### src/rtl/mem_port_arbiter_if.sv
// Bus bundle for mem_port_arbiter: instruction host, data host and memory-side Avalon-MM signals.
// The slave modport is the arbiter's view; master is the view of the hosts and memory around it.
interface mem_port_arbiter_if #(
    parameter int ADDR_W = 32,
    parameter int DATA_W = 32
) ();
    logic [ADDR_W-1:0]   i_address;
    logic                i_read;
    logic [DATA_W-1:0]   i_readdata;
    logic                i_waitrequest;

    logic [ADDR_W-1:0]   d_address;
    logic                d_read;
    logic                d_write;
    logic [DATA_W-1:0]   d_writedata;
    logic [DATA_W/8-1:0] d_byteenable;
    logic [DATA_W-1:0]   d_readdata;
    logic                d_waitrequest;

    logic [ADDR_W-1:0]   m_address;
    logic                m_read;
    logic                m_write;
    logic [DATA_W-1:0]   m_writedata;
    logic [DATA_W/8-1:0] m_byteenable;
    logic [DATA_W-1:0]   m_readdata;
    logic                m_waitrequest;

    modport slave (
        input  i_address, i_read,
        output i_readdata, i_waitrequest,
        input  d_address, d_read, d_write, d_writedata, d_byteenable,
        output d_readdata, d_waitrequest,
        output m_address, m_read, m_write, m_writedata, m_byteenable,
        input  m_readdata, m_waitrequest
    );

    modport master (
        output i_address, i_read,
        input  i_readdata, i_waitrequest,
        output d_address, d_read, d_write, d_writedata, d_byteenable,
        input  d_readdata, d_waitrequest,
        input  m_address, m_read, m_write, m_writedata, m_byteenable,
        output m_readdata, m_waitrequest
    );
endinterface

### src/rtl/mem_port_arbiter.sv
// Shares one Avalon-MM memory port between a read-only fetch host and a read/write data host.
// Registered fixed-priority grant with a starvation guard; non-pipelined waitrequest transfers.
module mem_port_arbiter #(
    parameter int ADDR_W        = 32,
    parameter int DATA_W        = 32,
    parameter int DATA_PRIORITY = 1,
    parameter int MAX_CONSEC    = 4
) (
    input  logic                clk,
    input  logic                rst,
    mem_port_arbiter_if.slave   bus,
    output logic [1:0]          owner
);
    localparam int CW = $clog2(MAX_CONSEC + 1) < 1 ? 1 : $clog2(MAX_CONSEC + 1);

    typedef enum logic [1:0] {
        IDLE  = 2'd0,
        OWN_I = 2'd1,
        OWN_D = 2'd2
    } state_t;

    state_t              state, state_nxt;
    logic [CW-1:0]       consec, consec_nxt;
    logic                i_req, d_req, prio_req, other_req, starved, prio_win, other_win;
    logic [ADDR_W-1:0]   addr;
    logic [DATA_W-1:0]   wdata;
    logic [DATA_W/8-1:0] be;

    always_ff @(posedge clk or negedge rst) begin
        if (!rst) begin
            state  <= IDLE;
            consec <= '0;
        end else begin
            state  <= state_nxt;
            consec <= consec_nxt;
        end
    end

    always_comb begin
        i_req     = bus.i_read;
        d_req     = bus.d_read | bus.d_write;
        prio_req  = (DATA_PRIORITY != 0) ? d_req : i_req;
        other_req = (DATA_PRIORITY != 0) ? i_req : d_req;
        starved   = (consec == CW'(MAX_CONSEC));
        // The priority host yields only when both request and it has used up its run.
        prio_win  = prio_req && !(other_req && starved);
        other_win = other_req && !prio_win;
    end

    always_comb begin
        state_nxt         = state;
        consec_nxt        = consec;
        addr              = '0;
        wdata             = '0;
        be                = '0;
        bus.m_read        = 1'b0;
        bus.m_write       = 1'b0;
        bus.i_waitrequest = 1'b1;
        bus.d_waitrequest = 1'b1;
        bus.i_readdata    = bus.m_readdata;
        bus.d_readdata    = bus.m_readdata;
        owner             = state;

        case (state)
            IDLE: begin
                if (prio_win) begin
                    state_nxt  = (DATA_PRIORITY != 0) ? OWN_D : OWN_I;
                    consec_nxt = !other_req ? '0 : (starved ? consec : consec + CW'(1));
                end else if (other_win) begin
                    state_nxt  = (DATA_PRIORITY != 0) ? OWN_I : OWN_D;
                    consec_nxt = '0;
                end
            end
            OWN_I: begin
                addr              = bus.i_address;
                be                = '1;
                bus.m_read        = bus.i_read;
                bus.i_waitrequest = bus.m_waitrequest;
                if (!bus.i_read || !bus.m_waitrequest)
                    state_nxt = IDLE;
            end
            OWN_D: begin
                addr              = bus.d_address;
                wdata             = bus.d_writedata;
                be                = bus.d_byteenable;
                bus.m_write       = bus.d_write;
                bus.m_read        = bus.d_read & ~bus.d_write;
                bus.d_waitrequest = bus.m_waitrequest;
                if (!d_req || !bus.m_waitrequest)
                    state_nxt = IDLE;
            end
            default: state_nxt = IDLE;
        endcase

        bus.m_address    = addr;
        bus.m_writedata  = wdata;
        bus.m_byteenable = be;
    end
endmodule

### src/flat_wrapper.sv
// flat-port wrapper written by rule: the top's interface ports become plain ports
module mem_port_arbiter_flat 
#(
    parameter int ADDR_W        = 32,
    parameter int DATA_W        = 32,
    parameter int DATA_PRIORITY = 1,
    parameter int MAX_CONSEC    = 4
)
  (clk, rst, owner, bus_i_address, bus_i_read, bus_i_readdata, bus_i_waitrequest, bus_d_address, bus_d_read, bus_d_write, bus_d_writedata, bus_d_byteenable, bus_d_readdata, bus_d_waitrequest, bus_m_address, bus_m_read, bus_m_write, bus_m_writedata, bus_m_byteenable, bus_m_readdata, bus_m_waitrequest);
  mem_port_arbiter_if #(.ADDR_W(ADDR_W), .DATA_W(DATA_W)) bus_i ();
  input  logic clk;
  input  logic rst;
  output logic [1:0] owner;
  input wire logic [$bits(bus_i.i_address)-1:0] bus_i_address;
  input wire logic [$bits(bus_i.i_read)-1:0] bus_i_read;
  output wire logic [$bits(bus_i.i_readdata)-1:0] bus_i_readdata;
  output wire logic [$bits(bus_i.i_waitrequest)-1:0] bus_i_waitrequest;
  input wire logic [$bits(bus_i.d_address)-1:0] bus_d_address;
  input wire logic [$bits(bus_i.d_read)-1:0] bus_d_read;
  input wire logic [$bits(bus_i.d_write)-1:0] bus_d_write;
  input wire logic [$bits(bus_i.d_writedata)-1:0] bus_d_writedata;
  input wire logic [$bits(bus_i.d_byteenable)-1:0] bus_d_byteenable;
  output wire logic [$bits(bus_i.d_readdata)-1:0] bus_d_readdata;
  output wire logic [$bits(bus_i.d_waitrequest)-1:0] bus_d_waitrequest;
  output wire logic [$bits(bus_i.m_address)-1:0] bus_m_address;
  output wire logic [$bits(bus_i.m_read)-1:0] bus_m_read;
  output wire logic [$bits(bus_i.m_write)-1:0] bus_m_write;
  output wire logic [$bits(bus_i.m_writedata)-1:0] bus_m_writedata;
  output wire logic [$bits(bus_i.m_byteenable)-1:0] bus_m_byteenable;
  input wire logic [$bits(bus_i.m_readdata)-1:0] bus_m_readdata;
  input wire logic [$bits(bus_i.m_waitrequest)-1:0] bus_m_waitrequest;
  assign bus_i.i_address = bus_i_address;
  assign bus_i.i_read = bus_i_read;
  assign bus_i_readdata = bus_i.i_readdata;
  assign bus_i_waitrequest = bus_i.i_waitrequest;
  assign bus_i.d_address = bus_d_address;
  assign bus_i.d_read = bus_d_read;
  assign bus_i.d_write = bus_d_write;
  assign bus_i.d_writedata = bus_d_writedata;
  assign bus_i.d_byteenable = bus_d_byteenable;
  assign bus_d_readdata = bus_i.d_readdata;
  assign bus_d_waitrequest = bus_i.d_waitrequest;
  assign bus_m_address = bus_i.m_address;
  assign bus_m_read = bus_i.m_read;
  assign bus_m_write = bus_i.m_write;
  assign bus_m_writedata = bus_i.m_writedata;
  assign bus_m_byteenable = bus_i.m_byteenable;
  assign bus_i.m_readdata = bus_m_readdata;
  assign bus_i.m_waitrequest = bus_m_waitrequest;
  mem_port_arbiter #(.ADDR_W(ADDR_W), .DATA_W(DATA_W), .DATA_PRIORITY(DATA_PRIORITY), .MAX_CONSEC(MAX_CONSEC)) u_core (.clk(clk), .rst(rst), .bus(bus_i), .owner(owner));
endmodule
### config.mk
export PLATFORM = asap7
export DESIGN_NAME = mem_port_arbiter_flat
export DESIGN_NICKNAME = d
export VERILOG_FILES = /design/src/rtl/mem_port_arbiter_if.sv /design/src/rtl/mem_port_arbiter.sv /design/src/flat_wrapper.sv
export SDC_FILE = /design/constraint.sdc
export NUM_CORES = 1
export LEC_CHECK = 0
export BUFFER_PORTS_ARGS = -buffer_cell BUFx4_ASAP7_75t_R
export CELL_PAD_IN_SITES_DETAIL_PLACEMENT = 0
export CELL_PAD_IN_SITES_GLOBAL_PLACEMENT = 1
export CORE_ASPECT_RATIO = 0.5
export CORE_UTILIZATION = 18
export CORNER = TC
export CTS_BUF_LIST = BUFx4_ASAP7_75t_R
export DETAILED_ROUTE_END_ITERATION = 8
export PLACE_DENSITY = 0.87
export SYNTH_ARGS = -nofsm -noshare
export SYNTH_HDL_FRONTEND = slang
export SYNTH_SLANG_ARGS = --single-unit
### constraint.sdc
# times in ps, capacitances in fF
create_clock -name clk -period 370 [get_ports clk]
set_clock_uncertainty 15 [all_clocks]
set_input_delay 55.5 -clock clk [delete_from_list [all_inputs] [get_ports clk]]
set_output_delay 55.5 -clock clk [all_outputs]
set_load 2 [all_outputs]
==> impl_metrics.ini, run 1 <==
[clocking]
clk_pin_slew_ps = 11
cts.sinks = 5
root_buffer = BUFx4
cts_resized = 0
cts_tree = done
cts_setup_buffers = 0
htree_num_levels = 1
numCtsBuffers = 3
cts_max_path_buffers = 2
clk_latency_ps = 45

[yosys]
synth_area_leaders = BUFx2 27%, AO22x2 23%, AND3x1 16%, DFFASRHQNx1 10%, BUFx3 3.3%
yosysMostFrequentCell = BUFx2
yosys_warnings = 1
yosysSeqAreaShare_pct = 10.1
synth_cells = 185
syn_area_um2 = 18.7
synthTopCellsByCount = 70 x BUFx2, 34 x AND3x1, 30 x AO22x2
yosysTopAreaCellShare_pct = 27.3
ys.flop_type = DFFASRHQNx1
yosysTopAreaCell = BUFx2
synthArstFlopShare_pct = 100
avgSynthCellArea_um2 = 0.101
yosysUniqueCellTypes = 25
ys_ff_latch = 5

[critical_path]
reg2reg_to = u_core.owner[1]
cp.buffers_inverters = 3
slowest_delay_ps = 80
cp_data_arrival_time_ps = 261
cp_top_family = buffers and inverters
endpoint_kind = output port
rr_worst_depth = 4
critPathLaunchType = flop
crit_type = flop to output port
path_cells = INVx3 > BUFx3 > AND3x1 > BUFx4
cpMaxStageDelayCell = DFFASRHQNx1
r2r_setup_slack_ps = 123
reg2reg_from = u_core.owner[1]
crit_required_ps = 300
worstPathMaxFanout = 36

[final_layout]
finish.utilization_pct = 33.4
fin_area_um2 = 33.7
multi_input_area_um2 = 10.7
fillCellCount = 489
insertedDiodeCount = 0
regArea_um2 = 1.90
final_layout_size_suffix_gt1_share_pct = 76.9
fin_nets = 438
areaGrowthSynthToFinish_pct = 80.1

[die]
initial_core_util_pct = 18.6
num_rows = 26
dieWidth_um = 16.4
core_um2 = 101
boundaryPins = 276
die_h_um = 9.21
die_area_um2 = 151

[global_route]
grt_pass1_wl_mm = 1.11
grt_max_degree = 38
grt_overflow = 0
grt_pass1_vias = 2181
grt_use_total_pct = 5.72

[placed_design]
gp_congestion = 0.555
place_area_um2 = 33.2
dpl.hpwl_um = 648
port_buffers = 179

[sta]
final_hold_viol_count = 0
report.final.slew_viol_count = 0
fmax_ghz = 3.02
period_share_pct = 89.6
setup_viol = 0
relSlewSlack_pct = 73.2
period_needed_ps = 331
rsz0062_at_grt = false
setup-tns-final_ps = 0
tightest_slew_ps = 85.6

[power_and_ir_drop]
powerDensity_nw_per_um2 = 12200
p_leak_nw = 35.1
ir_drop_mv = 2.22

[route]
drt-initial-drc-count = 47
first_pass_iters = 2
routed_wl_um = 762
vias = 2239
drtAntennaViolNets = 0
viasPerCell = 6.38
wire_per_inst_um = 2.17
drc = 0

[worst_hold_path]
hold_path.class = input port to asynchronous set/reset pin

[run]
cap_violations = 0

[status]
outcome = finished, final reports clean
[timing repair]
action | 4_1_cts | 5_1_grt
hold buffers | 1 | 0
endpoints found under the hold margin | 5 | 0
setup endpoints to repair | 0 | 0
[sequential cells by signal (all words and copies together), names as in the netlist]
register       cells
u_core.owner       2
u_core.consec      3
[metrics by stage]
stage | setup WS [ps] | cells | total power, mW | hold WS, ps
final | 38.6 | 351 | 0.410 | 7.99
after global routing | 28.9 | 351 | 0.426 | 8.02
after CTS | 38.4 | 351 | 0.414 | 7.95
after detailed placement | 87.5 | 346 | 0.387 | 40.4
after global placement | 91.6 | 346 | 0.387 | 40.5
after floorplan | 117 | 189 | 0.239 | 19.3
[worst reg2reg max path, stage by stage (launching register included)]
cell and delay [ps]:
DFFASRHQNx1 80, INVx3 16, BUFx3 50, AND4x2 53
AO21x1 17
[layer usage]
layer,global-route usage [%],routed length (um)
M2,9.59,211
M3,9.15,291
M4,2.10,68
M5,6.45,156
M6,2.64,33
M7,0,0
[how the worst max path moves through the flow]
stage | start | end | slack, ps | depth (start not counted)
2_1_floorplan | u_core.owner[1] | bus_m_address[10] | 117 | 4
3_3_place_gp | u_core.owner[1] | bus_m_writedata[10] | 92 | 4
3_5_place_dp | u_core.owner[1] | bus_m_writedata[10] | 88 | 4
4_1_cts | u_core.owner[1] | bus_m_writedata[10] | 38 | 4
5_1_grt | u_core.owner[0] | bus_m_read | 29 | 4
6_report | u_core.owner[1] | bus_m_writedata[10] | 39 | 4
[layout make-up]
type / instances / area share (%)
repair buffers: 183 / 55.2
multi-input cells: 94 / 31.6
flip-flops and latches: 5 / 5.63
well taps: 52 / 4.50
clock buffers: 4 / 1.21
inverters: 8 / 1.17
tie cells: 5 / 0.649
[power by group]
part	switching (mW)	leakage [nW]	internal, mW	total, mW
Sequential	0.00699	0.786	0.0205	0.0275
Combinational	0.149	33.9	0.208	0.357
Clock	0.00620	0.477	0.0191	0.0253
[layout by cell type, fill, tap and decap left out]
master,instances
AND2x2,3
AND2x4,3
AND3x1,34
AND3x2,1
AND4x1,1
AND4x2,1
AO21x1,6
AO22x1,2
AO22x2,30
AO32x1,4
AOI21x1,1
AOI22x1,1
BUFx2,1
BUFx3,3
BUFx4,183
DFFASRHQNx1,5
INVx1,6
INVx2,1
INVx3,1
NOR2x1,1
OA211x2,1
OAI21x1,1
OR2x6,1
OR3x1,2
OR3x2,1
TIEHIx1,5
[logic make-up (layout without fill, tap and decap cells)]
logic type | Yosys count | in the layout | share of synthesized area (%)
other | 1 | 5 | 0.234
buffers and inverters | 85 | 195 | 32.7
and+or+nand+nor | 48 | 48 | 24.2
DFF | 5 | 5 | 10.1
AOI/OAI and AO/OA | 46 | 46 | 32.7
Note: power is estimated with default switching activity, not from simulation.
==> inputs of run 2 (changes only) <==
- ABC_AREA: not set -> 1
- CORE_UTILIZATION: 18 -> 20
- PLACE_DENSITY: 0.87 -> 0.84
- clock period: 370 -> 420 ps (I/O delays scaled with it)
==> run 2 against run 1 <==
Effect of this change:
- non-clock buffer count fell by 1
- critical path depth unchanged
- global-route usage up 0.32 points
- worst setup slack worse by 25 ps
- via count rose by 8.7%
- clock power decreased by 11%
- die area rose by 5.3%
- routed wire length increased by 11%
- first-iteration DRC count grew 100%
- combinational power is 3% higher
==> impl_metrics.ini, run 2 <==
[status]
outcome = finished, final reports clean

[sta]
setup_viol = 0
fmax_ghz = 2.46
final_hold_viol_count = 0
rsz0062_at_grt = false
setup-tns-final_ps = 0
relSlewSlack_pct = 57.4
report.final.slew_viol_count = 0
period_share_pct = 96.9
setup_slack_ps = 13.2
period_needed_ps = 407
tightest_slew_ps = 136

[yosys]
yosys_warnings = 1
yosysMostFrequentCell = BUFx2
yosysTopAreaCellShare_pct = 23.4
ys.flop_type = DFFASRHQNx1
yosysTopAreaCell = BUFx2
yosysSeqAreaShare_pct = 8.57
avgSynthCellArea_um2 = 0.105
synthTopCellsByCount = 71 x BUFx2, 33 x AND3x1, 20 x AO22x2
syn_area_um2 = 22.1
synth_area_leaders = BUFx2 23%, AO22x2 13%, AND3x1 13%, DFFASRHQNx1 8.6%, AO22x1 7.1%
ys_ff_latch = 5
yosysUniqueCellTypes = 27
synthArstFlopShare_pct = 100
synth_cells = 210

[final_layout]
finish.utilization_pct = 33.1
areaGrowthSynthToFinish_pct = 61.6
insertedDiodeCount = 0
largest_reg_flops = 3
fin_nets = 458
final_layout_size_suffix_gt1_share_pct = 68.7
final_cell_mix = 183 x BUFx4, 33 x AND3x1, 20 x AO22x2
final_common_cell = BUFx4
top_register = u_core.consec
stdcell_count = 373

[global_route]
grt_overflow = 0
grt_pass1_wl_mm = 1.22
grt_max_degree = 40
grt_pass1_vias = 2384
grt_use_total_pct = 6.04

[die]
initial_core_util_pct = 20.5
dieWidth_um = 16.9
core_um2 = 108
die_area_um2 = 159
die_h_um = 9.44
boundaryPins = 276
num_rows = 27

[route]
routed_wl_um = 845
wirelength_m2_um = 249
wl_m3_um = 302
wl_m4_um = 76
first_pass_iters = 3
drtAntennaViolNets = 0
wire_per_inst_um = 2.27
vias = 2434
drt-initial-drc-count = 94
drc = 0
viasPerCell = 6.53

[critical_path]
endpoint_kind = output port
r2r_setup_slack_ps = 131
path_cells = INVx5 > NOR2x2 > AO22x2 > BUFx4
rr_worst_depth = 6
critPathLaunchType = flop
cp_data_arrival_time_ps = 329
worstPathMaxFanout = 37
reg2reg_from = u_core.owner[0]
reg2reg_to = u_core.owner[1]
cpMaxStageDelayCell = DFFASRHQNx1
crit_type = flop to output port
slowest_delay_ps = 96
crit_required_ps = 342

[clocking]
htree_num_levels = 1
cts_tree = done
cts.sinks = 5
root_buffer = BUFx4
clk_pin_slew_ps = 12
cts_max_path_buffers = 2
numCtsBuffers = 3
cts_setup_buffers = 0
clk_latency_ps = 45

[power_and_ir_drop]
p_leak_nw = 36.0
powerDensity_nw_per_um2 = 11900
ir_drop_mv = 2.39

[placed_design]
gp_congestion = 0.585
port_buffers = 179
pre_cts_ws_ps = 42.5
dp_cells = 367
dpl.hpwl_um = 703

[run]
cap_violations = 0

[worst_hold_path]
hold_path.class = input port to asynchronous set/reset pin
[run 2: cell count changes after synthesis, sizes merged, moves of 5 or more]
| cell | previous run | this run |
|---|---|---|
| NAND2 | 0 | 12 |
| NOR2 | 1 | 13 |
| OAI21 | 1 | 7 |
| AND2 | 6 | 1 |
| BUF | 77 | 82 |
[run 2: what timing repair did]
item,4_1_cts,5_1_grt
gates resized for setup,1,0
hold buffers,1,0
endpoints found under the setup margin,33,0
hold endpoints to repair,5,0
[run 2: area by class of cell]
class | count | area (um^2)
Tie cell | 5 | 0.219
Sequential cell | 5 | 1.90
Inverter | 10 | 0.700
Timing Repair Buffer | 182 | 18.5
Tap cell | 54 | 1.57
Fill cell | 502 | 72.1
Clock buffer | 4 | 0.408
Multi-Input combinational cell | 113 | 12.4
[run 2: power by group]
part / switching, mW / total, mW / internal (mW)
clock network: 0.00576 / 0.0226 / 0.0168
registers: 0.0153 / 0.0355 / 0.0202
logic: 0.167 / 0.369 / 0.202
[run 2: logic make-up after synthesis]
kind of cell / synth area share (%)
AOI/OAI and AO/OA: 28.6
xor gates and xnor gates: 0.725
buffers and inverters: 35.7
DFF: 8.57
other: 0.198
and+or+nand+nor: 26.2
[run 2: worst max-delay path by stage]
stage / startpoint / end / slack, ps / depth (start not counted)
after detailed placement: u_core.owner[1] / bus_m_read / 42 / 4
after global placement: u_core.owner[1] / bus_m_read / 46 / 4
final: u_core.owner[1] / bus_m_address[2] / 13 / 4
after floorplan: u_core.owner[1] / bus_m_address[10] / 158 / 6
after global routing: u_core.owner[1] / bus_m_address[2] / 4 / 4
after CTS: u_core.owner[1] / bus_m_read / 14 / 4
[run 2: worst max-delay path: cells and delay by family (launching register included)]
| kind | cells | cell delay, ps |
|---|---|---|
| buffers and inverters | 2 | 82 |
| and+or+nand+nor | 1 | 49 |
| DFF | 1 | 96 |
| AOI/OAI and AO/OA | 1 | 47 |
[run 2: routing by layer]
metal	track usage (%)	up-vias	share of wire (%)
M6	3.46	4	5.6
M2	11.0	1071	29
M7	0	-	0
M4	2.49	208	9.0
M3	9.17	227	36
M1	-	868	-
M5	5.78	56	20
[run 2: through the flow]
stage          power, mW  cell area, um^2  hold WS, ps
6_report           0.427             35.8         14.3
5_1_grt            0.444             35.8         13.9
4_1_cts            0.430             35.8         14.2
2_1_floorplan      0.297             22.3         26.8
3_3_place_gp       0.402             35.1         47.6
3_5_place_dp       0.403             35.1         47.7
==> inputs of run 3 (changes only) <==
- CORE_UTILIZATION: 20 -> 19
- CTS_CLUSTER_DIAMETER: not set -> 25
- PLACE_DENSITY: 0.84 -> 0.81
- clock period: 420 -> 450 ps (I/O delays scaled with it)
==> run 3 against run 2 <==
Effect of this change:
- global-route usage fell by 0.64 points
- cell area fell by 0.98%
- combinational power fell by 8.1%
- power fell by 8.7%
- register-to-register slack improved by 13 ps
==> impl_metrics.ini, run 3 (same netlist as run 2, synthesis figures left out) <==
[critical_path]
r2r_setup_slack_ps = 144
crit_required_ps = 368
cp_top_family = flip-flops
crit_type = flop to output port
cp.buffers_inverters = 2
cpMaxStageDelayCell = DFFASRHQNx1
reg2reg_to = u_core.consec[1]
endpoint_kind = output port
slowest_delay_ps = 96
reg2reg_from = u_core.owner[0]
path_cells = INVx5 > NOR2x2 > AO22x2 > BUFx4
cp.depth = 4
cp_data_arrival_time_ps = 350
critPathLaunchType = flop
worstPathMaxFanout = 38
rr_worst_depth = 7

[worst_hold_path]
hold_path.class = input port to asynchronous set/reset pin

[clocking]
htree_num_levels = 1
numCtsBuffers = 3
cts.sinks = 5
ctsHoldBuffers = 0
clk_pin_slew_ps = 13
cts_setup_buffers = 0
clk_latency_ps = 46
cts_resized = 0
cts_max_path_buffers = 2
root_buffer = BUFx4
cts_tree = done

[die]
initial_core_util_pct = 19.9
dieWidth_um = 17.3
num_rows = 27
die_h_um = 9.63
die_area_um2 = 166
boundaryPins = 276
core_um2 = 111

[final_layout]
final_cell_mix = 182 x BUFx4, 33 x AND3x1, 20 x AO22x2
stdcell_count = 370
largest_reg_flops = 3
areaGrowthSynthToFinish_pct = 60.1
final_common_cell = BUFx4
fin_nets = 455
final_layout_size_suffix_gt1_share_pct = 68.4
top_register = u_core.consec
insertedDiodeCount = 0

[global_route]
grt_max_degree = 40
grt_pass1_vias = 2298
grt_pass1_wl_mm = 1.15
grt_overflow = 0
grt_use_total_pct = 5.40

[status]
outcome = finished, final reports clean

[route]
viasPerCell = 6.33
first_pass_iters = 4
drc = 0
routed_wl_um = 812
vias = 2343
wire_per_inst_um = 2.19
drtAntennaViolNets = 0
drt-initial-drc-count = 107

[power_and_ir_drop]
pwr-share-seq_pct = 8.2
fin_total_pwr_mw = 0.390
powerDensity_nw_per_um2 = 11000
combPwrFrac_pct = 87.0
p_leak_nw = 35.6
p_sw_share_pct = 44.0
power.net_switching_mw = 0.171
p_int_mw = 0.218
p_clk_share_pct = 4.8
ir_drop_mv = 2.05

[sta]
period_share_pct = 96.2
setup_viol = 0
tightest_slew_ps = 134
fmax_ghz = 2.31
setup-tns-final_ps = 0
report.final.slew_viol_count = 0
relSlewSlack_pct = 58.2
whs_ps = 2.50
period_needed_ps = 433
rsz0062_at_grt = false
final_hold_viol_count = 0

[run]
cap_violations = 0

[placed_design]
port_buffers = 179
dp_cells = 366
gp_congestion = 0.564
dpl.hpwl_um = 699
==> run 3: final cells by class <==
cell class	instances	area [um^2]
Fill cell	543	75.6
Timing Repair Buffer	180	18.4
Multi-Input combinational cell	112	12.3
Sequential cell	5	1.90
Tap cell	54	1.57
Inverter	10	0.700
Clock buffer	3	0.306
Tie cell	5	0.219
Clock inverter	1	0.0583
==> run 3: how the worst max path moves through the flow <==
stage                          from                end
finish              u_core.owner[1]  bus_m_address[14]
detailed placement  u_core.owner[1]         bus_m_read
floorplan           u_core.owner[1]  bus_m_address[10]
global placement    u_core.owner[1]         bus_m_read
CTS                 u_core.owner[1]         bus_m_read
global route        u_core.owner[1]  bus_m_address[14]
==> run 3: stage by stage <==
step | util, % | setup slack (ps) | area [um^2]
after floorplan | - | 183 | 22.3
after global placement | 31.6 | 70.1 | 35.0
after detailed placement | 31.6 | 65.1 | 35.0
after CTS | 31.9 | 14.4 | 35.4
after global routing | 31.9 | 5.32 | 35.4
final | 31.9 | 17.1 | 35.4
==> run 3: layer usage <==
layer	global-route usage, %	wire (um)	vias up	share of wire (%)
M1	-	-	861	-
M2	9.11	222	1006	27
M3	9.04	310	205	38
M4	2.05	63	200	7.8
M5	5.05	167	69	21
M6	3.11	47	2	5.8
M7	0	0	-	0
==> run 3: power by group through the flow <==
stage | Combinational, mW | Clock (mW) | Sequential, mW
detailed placement | 0.342 | 0 | 0.0324
floorplan | 0.254 | 0 | 0.0239
global placement | 0.342 | 0 | 0.0322
CTS | 0.343 | 0.0187 | 0.0322
global route | 0.353 | 0.0196 | 0.0328
finish | 0.339 | 0.0187 | 0.0320
